### src/rtl/serial_word_feeder.sv
// Serializes valid/ready parallel words MSB-first, one bit per clock, with a one-entry
// hold buffer for gapless back-to-back frames. Define SER_PARITY_EN to append even parity.
module serial_word_feeder #(
  parameter int   WIDTH    = 8,
  parameter logic IDLE_BIT = 1'b0
) (
  input  logic             clock,
  input  logic             reset,
  input  logic [WIDTH-1:0] word_in,
  input  logic             word_valid,
  output logic             word_ready,
  output logic             data_out,
  output logic             bit_valid,
  output logic             frame_start,
  output logic             busy
);

`ifdef SER_PARITY_EN
  localparam int FLEN = WIDTH + 1;
`else
  localparam int FLEN = WIDTH;
`endif
  localparam int            CW   = $clog2(FLEN);
  localparam logic [CW-1:0] LAST = CW'(FLEN - 1);

  localparam logic [0:0] IDLE  = 1'b0;
  localparam logic [0:0] SHIFT = 1'b1;

  logic [0:0]      r_state;
  logic [FLEN-1:0] r_sr;
  logic [FLEN-1:0] r_hb;
  logic            r_hb_full;
  logic [CW-1:0]   r_cnt;

  logic [FLEN-1:0] w_load;
  logic            w_accept;
  logic            w_last;
  logic            w_hb_load;

  // The parity bit travels with the word as the frame's trailing bit.
`ifdef SER_PARITY_EN
  assign w_load = {word_in, ^word_in};
`else
  assign w_load = word_in;
`endif

  assign word_ready  = !r_hb_full;
  assign w_accept    = word_valid && !r_hb_full;
  assign w_last      = (r_cnt == LAST);
  assign w_hb_load   = w_accept && (r_state == SHIFT) && !w_last;

  assign data_out    = (r_state == SHIFT) ? r_sr[FLEN-1] : IDLE_BIT;
  assign bit_valid   = (r_state == SHIFT);
  assign frame_start = (r_state == SHIFT) && (r_cnt == '0);
  assign busy        = (r_state == SHIFT) || r_hb_full;

  // NOTE: sequential state uses non-blocking assignments so every register samples
  // the pre-edge values of the others, independent of statement order.
  always_ff @(posedge clock or posedge reset) begin
    if (reset) begin
      r_state   <= IDLE;
      r_sr      <= '0;
      r_cnt     <= '0;
      r_hb_full <= 1'b0;
    end else if (r_state == IDLE) begin
      if (w_accept) begin
        r_sr    <= w_load;
        r_cnt   <= '0;
        r_state <= SHIFT;
      end
    end else if (w_last) begin
      r_cnt <= '0;
      if (r_hb_full) begin
        r_sr      <= r_hb;
        r_hb_full <= 1'b0;
      end else if (w_accept) begin
        r_sr <= w_load;
      end else begin
        r_state <= IDLE;
      end
    end else begin
      r_sr  <= {r_sr[FLEN-2:0], 1'b0};
      r_cnt <= r_cnt + CW'(1);
      if (w_accept) r_hb_full <= 1'b1;
    end
  end

  // NOTE: the hold payload is left out of reset; r_hb_full alone says whether it
  // is meaningful, so a reset discards the held word without clearing the data.
  always_ff @(posedge clock) begin
    if (w_hb_load) r_hb <= w_load;
  end

endmodule
### config.mk
export PLATFORM = asap7
export DESIGN_NAME = serial_word_feeder
export DESIGN_NICKNAME = d
export VERILOG_FILES = /design/src/rtl/serial_word_feeder.sv
export SDC_FILE = /design/constraint.sdc
export NUM_CORES = 1
export LEC_CHECK = 0
export ABC_CLOCK_PERIOD_IN_PS = 280
export BUFFER_PORTS_ARGS = -buffer_cell BUFx2_ASAP7_75t_R
export CORE_UTILIZATION = 45
export CORNER = TC
export CTS_CLUSTER_DIAMETER = 40
export DETAILED_ROUTE_END_ITERATION = 7
export GPL_TIMING_DRIVEN = 0
export MAX_ROUTING_LAYER = M5
export PLACE_DENSITY = 0.69
export SKIP_CTS_REPAIR_TIMING = 1
export SLEW_MARGIN = 20
export SYNTH_ARGS = -nofsm -noshare
export SYNTH_HDL_FRONTEND = slang
export SYNTH_SLANG_ARGS = --single-unit
### constraint.sdc
# times in ps, capacitances in fF
create_clock -name clock -period 280 [get_ports clock]
set_input_delay 14 -clock clock [delete_from_list [all_inputs] [get_ports clock]]
set_output_delay 14 -clock clock [all_outputs]
set_load 2 [all_outputs]
== Yosys cells after proc, flatten, opt, wreduce, memory -nomap -nowiden ==
Index checks and enable logic that the tools add are counted.

* Reduce and logical (&&, ||, !) cells: 11
* Add/sub/neg operators: 1
* Multiplexer cells: 14
* Eq/ne operators: 1

{| class="wikitable"
|+ Operators with widths
! kind !! count
|-
| two-way mux 8 bit || 4
|-
| two-way mux 3 bit || 3
|-
| two-way mux 1 bit || 7
|-
| logical AND 1 bit || 4
|-
| nonzero test 2 bit || 2
|-
| adder 3 x 1 -> 3 bit (second input constant) || 1
|-
| equality test 3 bit (second input constant) || 1
|-
| logical NOT 3 bit || 1
|-
| logical NOT 1 bit || 2
|-
| AND reduction 2 bit || 1
|-
| logical OR 1 bit || 1
|}

* Output and inout bits: 5
* Flip-flop bits (word level): 21
* Logic and storage cells: 32
* Input port bits: 11

== Logic depth before layout (Yosys ltp) ==
Gate-level depths: netlist (run 1).

* Depth after elaboration: 6
* Depth in mapped cells: 5
* Gate-level depth less buffers: 3

== Least setup slack after synthesis (run 1) ==
OpenSTA, ideal clock, no wires.

* Path kind: register -> register
* Start: reg r_hb_full
* End: reg r_sr[1]
* Period minus slack after synthesis: 221.4 ps
* Setup time: 28.5 ps
* Path slack: 58.6 ps
* Path buffers: 1
* Required time: 251.5 ps
* Cell stages (with the launch flop): 5
* Arrival: 192.9 ps
* Cells stage by stage: DFFASRHQNx1 > BUFx3 > OR4x1 > OA22x2 > OAI22x1

* Cells in the longest elaborated chain, start to end: 6

{| class="wikitable"
|+ RTL lines
! what !! line !! RTL
|-
| from (decl) || 32 || <nowiki>logic r_hb_full;</nowiki>
|-
| from (signal assigned) || 64 || <nowiki>r_hb_full <= 1'b0;</nowiki>
|-
| from (signal assigned) || 75 || <nowiki>r_hb_full <= 1'b0;</nowiki>
|-
| from (signal assigned) || 84 || <nowiki>if (w_accept) r_hb_full <= 1'b1;</nowiki>
|-
| logical NOT 1 bit || 48 || <nowiki>assign w_accept = word_valid && !r_hb_full;</nowiki>
|-
| logical AND 1 bit || 48 ||
|-
| two-way mux 8 bit || -- ||
|-
| two-way mux 8 bit || 73 || <nowiki>if (r_hb_full) begin</nowiki>
|-
| two-way mux 8 bit || 71 || <nowiki>end else if (w_last) begin</nowiki>
|-
| two-way mux 8 bit (*) || 65 || <nowiki>end else if (r_state == IDLE) begin</nowiki>
|-
| to (signal assigned) || 67 || <nowiki>r_sr <= w_load;</nowiki>
|-
| to (signal assigned) || 74 || <nowiki>r_sr <= r_hb;</nowiki>
|-
| to (signal assigned) || 77 || <nowiki>r_sr <= w_load;</nowiki>
|-
| to (decl) || 30 || <nowiki>logic [FLEN-1:0] r_sr;</nowiki>
|}

Mark *: on every way between the ends. The rest lies on a longest branch, timed or not.
A chain may end at the register's enable or synchronous reset.

== Worst setup path in the final report (run 1) ==
* Start: reg r_state, in the netlist bit_valid
* End: out busy

* Cells in the longest elaborated chain, start to end: 1

{| class="wikitable"
|+ RTL lines
! what !! line !! RTL
|-
| from (decl) || 29 || <nowiki>logic [0:0] r_state;</nowiki>
|-
| from (signal assigned) || 61 || <nowiki>r_state <= IDLE;</nowiki>
|-
| from (signal assigned) || 69 || <nowiki>r_state <= SHIFT;</nowiki>
|-
| from (signal assigned) || 79 || <nowiki>r_state <= IDLE;</nowiki>
|-
| logical OR 1 bit || 55 || <nowiki>assign busy = (r_state == SHIFT) || r_hb_full;</nowiki>
|-
| to (decl) || 15 || <nowiki>output logic busy</nowiki>
|}

No other way between the ends.

==> results of run 1 <==
-- final cells by class --
type,instances,area (um2)
Inverter,13,0.583
Buffer,12,1.20
Fill cell,203,15.5
Tie cell,13,0.569
Multi-Input combinational cell,70,7.93
Clock buffer,4,0.292
Timing Repair Buffer,23,1.68
Sequential cell,21,7.26
Tap cell,44,1.28
-- Yosys cell counts, drive strengths merged --
master     count  area (um2)
OA22           7        1.02
AO21          12        1.06
AND3           3       0.262
BUF           12        1.20
XOR2           1       0.160
AO32           1       0.117
TIEHI          1      0.0437
OAI21          8       0.933
OR4            9       0.919
OA21          11        1.12
OR3            2       0.175
NOR2           2       0.175
INV           13       0.583
DFFHQN         8        2.33
DFFASRHQN     13        4.93
OAI22          7        1.02
AOI21          1       0.117
AND4           2       0.204
NOR3           1       0.292
NAND2          2       0.233
OA211          1       0.117
-- worst max path at each step --
stage | from | endpoint | slack, ps | cells after the start
floorplan | r_hb_full | r_sr[1] | 59 | 4
global placement | r_hb_full | r_sr[7] | 59 | 4
detailed placement | r_hb_full | r_sr[7] | 60 | 4
CTS | bit_valid | busy | 44 | 3
global route | r_hb_full | busy | 37 | 4
finish | bit_valid | busy | 42 | 3
-- placed cells by master, fill, tap and decap left out --
| master | n |
|---|---|
| XOR2x2 | 1 |
| OAI22x1 | 7 |
| BUFx3 | 2 |
| NOR2x1 | 2 |
| OA211x2 | 1 |
| AO32x1 | 1 |
| OR4x1 | 9 |
| NAND2x1 | 1 |
| DFFHQNx1 | 8 |
| OR3x1 | 2 |
| AND3x1 | 3 |
| BUFx2 | 33 |
| AOI21x1 | 1 |
| INVx2 | 1 |
| OA22x2 | 7 |
| NAND2x2 | 1 |
| TIEHIx1 | 13 |
| NOR3x2 | 1 |
| OA21x2 | 11 |
| INVx1 | 12 |
| AO21x1 | 11 |
| BUFx6f | 4 |
| OAI21x1 | 8 |
| DFFASRHQNx1 | 13 |
| AO21x2 | 1 |
| AND4x1 | 2 |
-- state kept, by name, indices dropped and copies added (netlist names) --
| register | cells |
|---|---|
| r_hb_full | 1 |
| bit_valid | 1 |
| r_sr | 8 |
| r_hb | 8 |
| r_cnt | 3 |
-- logic make-up (layout without fill, tap and decap cells) --
group	count (synthesis)	in the layout	synth area share, %
xor gates and xnor gates	1	1	0.943
other	1	13	0.257
AOI/OAI and AO/OA	48	48	32.4
DFF	21	21	42.7
buffers and inverters	25	52	10.5
and+or+nand+nor	21	21	13.3
-- worst max-delay path: stages (launching register included) --
cell and delay, ps:
DFFASRHQNx1 78, BUFx2 47, NAND2x1 23, BUFx2 24
-- power by group --
part | total (uW) | leakage, uW | internal, uW | switching (uW)
Clock | 41.5 | 0.000273 | 14.6 | 26.9
Combinational | 271 | 0.0109 | 132 | 139
Sequential | 175 | 0.00400 | 150 | 25.3
Total | 488 | 0.0152 | 297 | 191
-- through the flow --
stage | instances | total power, uW | worst slack [ps]
2_1_floorplan | 129 | 412 | 58.6
3_3_place_gp | 188 | 446 | 59.2
3_5_place_dp | 188 | 448 | 60.2
4_1_cts | 192 | 487 | 44.2
5_1_grt | 200 | 504 | 37.0
6_report | 200 | 488 | 42.4
-- routing by layer --
layer | track usage [%] | vias up | part of all wire [%]
M1 | - | 481 | -
M2 | 13.3 | 679 | 41
M3 | 13.4 | 43 | 50
M4 | 1.61 | 13 | 4.9
M5 | 2.34 | 0 | 3.4
M6 | - | 0 | 0
M7 | - | - | 0
==> impl_metrics.yaml, run 1 <==
cts:
  clock-root-buffer: "BUFx2"
  cts_htree_levels: 1
  numClockSinks: 21
  cts-buffers-inserted: 3
  cts_tree: "built"
  clock_latency_ps: 47
  clk_pin_slew_worst_paths_ps: 37
  clock_path_buffers: 2
grt:
  grt_use_total_pct: 8.24
  grt_pass1_vias: 1104
  grt-ovfl-total: 0
  grt_max_degree: 14
  grt_pass1_wl_um: 520
timing:
  maxSlewViolCount: 0
  finClkSkew_ps: 4.81
  fmax_ghz: 4.21
  hold_viol: 0
  slew-limit-headroom_pct: 65.5
  tns_ps: 0
  rsz0062_at_grt: "false"
  setup_viol: 0
  worst_slew_pin_slew_ps: 111
  finalHoldWorstSlack_ps: 1.70
  fin_crit_sh_pct: 84.9
  fin_crit_ps: 238
critical_path:
  r2r_cells: 5
  regToRegSetupSlack_ps: 55
  critPathKind: "reg -> out"
  reg2reg_from: "r_hb_full"
  crit_required_ps: 266
  worstReg2RegEnd: "r_hb[6]"
  critPathLaunchType: "flip-flop"
  cp.arrival_ps: 224
  critPathMaxFanout: 10
  endpoint_kind: "output pin"
placed_design:
  place_hpwl_um: 224
  io_buffers: 15
  gp_congestion: 0.500
  dpl-instance-area_um2: 19.9
pwr:
  pwr_density_cell_nw_per_um2: 23500
  p_leak_uw: 0.0152
  ir_drop_uv: 5320
yosys:
  syn_avg_cell_area_um2: 0.145
  synth_cells: 117
  syn_area_um2: 17.0
  ys.warnings.count: 1
  synth-seq-area-share_pct: 42.7
  yosysUniqueCellTypes: 26
  yosys_register_bits: 21
floorplan:
  die-height_um: 8.15
  io_pins: 16
  die_w_um: 8.15
  rows: 22
  die_area_um2: 66.4
  core_um2: 36.2
  start_util_pct: 46.9
layout:
  diodes: 0
  utilization_pct: 57.4
  area_growth_pct: 22.2
  drive_above_1_share_pct: 40.4
  finish.instance_area_um2: 20.8
  layout.nets: 168
drt:
  routed-wl-m3_um: 163
  vias: 1216
  dr_wl_m4_um: 16
  dr.first_iter.drc_count: 20
  via_per_inst: 6.08
  drcViolationCount: 0
  wl_per_cell_um: 1.63
  route.antenna.remaining_nets: 0
  m2_length_um: 133
  drt_wl_total_um: 325
  first_pass_iters: 3
worst_hold_path:
  hold_class: "in -> async"
flow_run:
  maxCapViolations: 0
outcome:
  status: "completed"
(Power assumes the default switching activity.)
==> inputs of run 2 (changes only) <==
ABC_CLOCK_PERIOD_IN_PS = 200   (was 280)
PLACE_DENSITY = 0.71   (was 0.69)
clock period = 200 ps   (was 280 ps; I/O delays follow)
==> run 2 against run 1 <==
The run now ends with hold timing, setup timing unresolved. Sequential cell count did not move. Sequential share of layout area fell by 4.0 points. Core utilization rose by 7.5 points. Die area did not move. Register-to-register slack got worse by 75 ps. Combinational power rose by 80%. Non-clock buffer count rose by 21. Sequential power rose by 42%. Clock-buffer cell count did not move. Critical path type unchanged.
==> impl_metrics.yaml, run 2 (synthesis results as in run 1) <==
outcome:
  status: "finished with violations"
  violations: "hold timing, setup timing"
pwr:
  pwr_density_cell_nw_per_um2: 34600
  p_leak_uw: 0.0203
  ir_drop_uv: 9900
  power_uw: 813
critical_path:
  crit_required_ps: 190
  cp.arrival_ps: 210
  critPathSlowestCell: "DFFASRHQNx1"
  critPathKind: "reg -> out"
  critPathMaxStageDelay_ps: 81
  crit_family: "flip-flops"
  endpoint_kind: "output pin"
  critPathLaunchType: "flip-flop"
  critPathMaxFanout: 6
  worst-path-buf-inv: 2
  path_cells: "INVx2 -> AND4x1 -> BUFx3"
layout:
  final_cell_mix: "BUFx2, BUFx3, BUFx6f"
  top_regs: "r_hb (8), r_sr (8), r_cnt (3)"
  diodes: 0
  final_common_cell: "BUFx2"
  layout.cells.non_filler: 221
  area_growth_pct: 38.2
  utilization_pct: 64.9
  drive_above_1_share_pct: 49.2
  layout.nets: 189
timing:
  finClkSkew_ps: 4.75
  fin_crit_sh_pct: 110
  finalWorstSetupSlack_ps: -19.7
  worst_slew_pin_slew_ps: 119
  rsz0062_at_grt: "true"
  setup_viol: 22
  slew-limit-headroom_pct: 62.9
  finalHoldWorstSlack_ps: -0.699
  fin_crit_ps: 220
  fmax_ghz: 4.55
  maxSlewViolCount: 0
  hold_viol: 3
placed_design:
  io_buffers: 15
  place_hpwl_um: 239
  post-place-cells: 188
  gp_congestion: 0.497
cts:
  numClockSinks: 21
  clk_pin_slew_worst_paths_ps: 38
  cts-buffers-inserted: 3
  clock_latency_ps: 48
  clock-root-buffer: "BUFx2"
  cts_htree_levels: 1
  cts_tree: "built"
  clock_path_buffers: 2
floorplan:
  core_um2: 36.2
  die_w_um: 8.15
  rows: 22
  die_area_um2: 66.4
  start_util_pct: 46.9
  die-height_um: 8.15
  io_pins: 16
drt:
  via_per_inst: 6.21
  route.antenna.remaining_nets: 0
  first_pass_iters: 3
  drcViolationCount: 0
  wl_per_cell_um: 1.65
  vias: 1373
  drt_wl_total_um: 364
  dr.first_iter.drc_count: 20
grt:
  grt_pass1_vias: 1184
  grt_use_total_pct: 8.35
  grt_pass1_wl_um: 542
  grt-ovfl-total: 0
  grt_max_degree: 14
flow_run:
  maxCapViolations: 0
worst_hold_path:
  hold_class: "in -> async"
## run 2: tightest hold or removal path: cells and delay by family
kind                   cells  cell delay, ps
buffers and inverters      3              80
## run 2: worst paths after layout
path / from / to / slack (ps) / cells past startpoint
max: bit_valid / frame_start / -20 / 3
min: reset / r_cnt[2] / -0.7 / 3
max reg2reg: r_cnt[2] / r_sr[5] / -20 / 4
min reg2reg: r_hb[7] / r_hb[7] / 50 / 1
max in group asynchronous: reset / r_sr[4] / 174 / 3
min in group clock: word_in[0] / r_hb[0] / 6 / 3
## run 2: stage by stage
stage | instance area (um2) | TNS (ps) | worst slack [ps]
after global routing | 23.5 | -408 | -26.9
after floorplan | 17.7 | -130 | -17.2
final | 23.5 | -269 | -19.7
after detailed placement | 20.1 | -181 | -18.6
after CTS | 20.5 | -342 | -36.7
after global placement | 20.1 | -158 | -16.4
## run 2: cell type report
type,count,area [um2]
well taps,44,1.28
plain buffers,11,1.46
inverters,13,0.598
multi-input cells,70,8.00
clock buffers,4,0.423
tie cells,13,0.569
repair buffers,45,3.92
flip-flops and latches,21,7.26
fillers,184,12.7
## run 2: power breakdown
part	switching [uW]	leakage (uW)	internal (uW)
Sequential	38.3	0.00400	210
Clock	39.2	0.000512	36.5
Combinational	218	0.0158	271
## run 2: routing by layer
layer	up-vias	GRT usage, %	routed length, um
M2	767	14.2	134
M6	0	-	0
M1	523	-	-
M3	72	13.1	188
M7	-	-	0
M5	0	2.27	10
M4	11	1.55	30
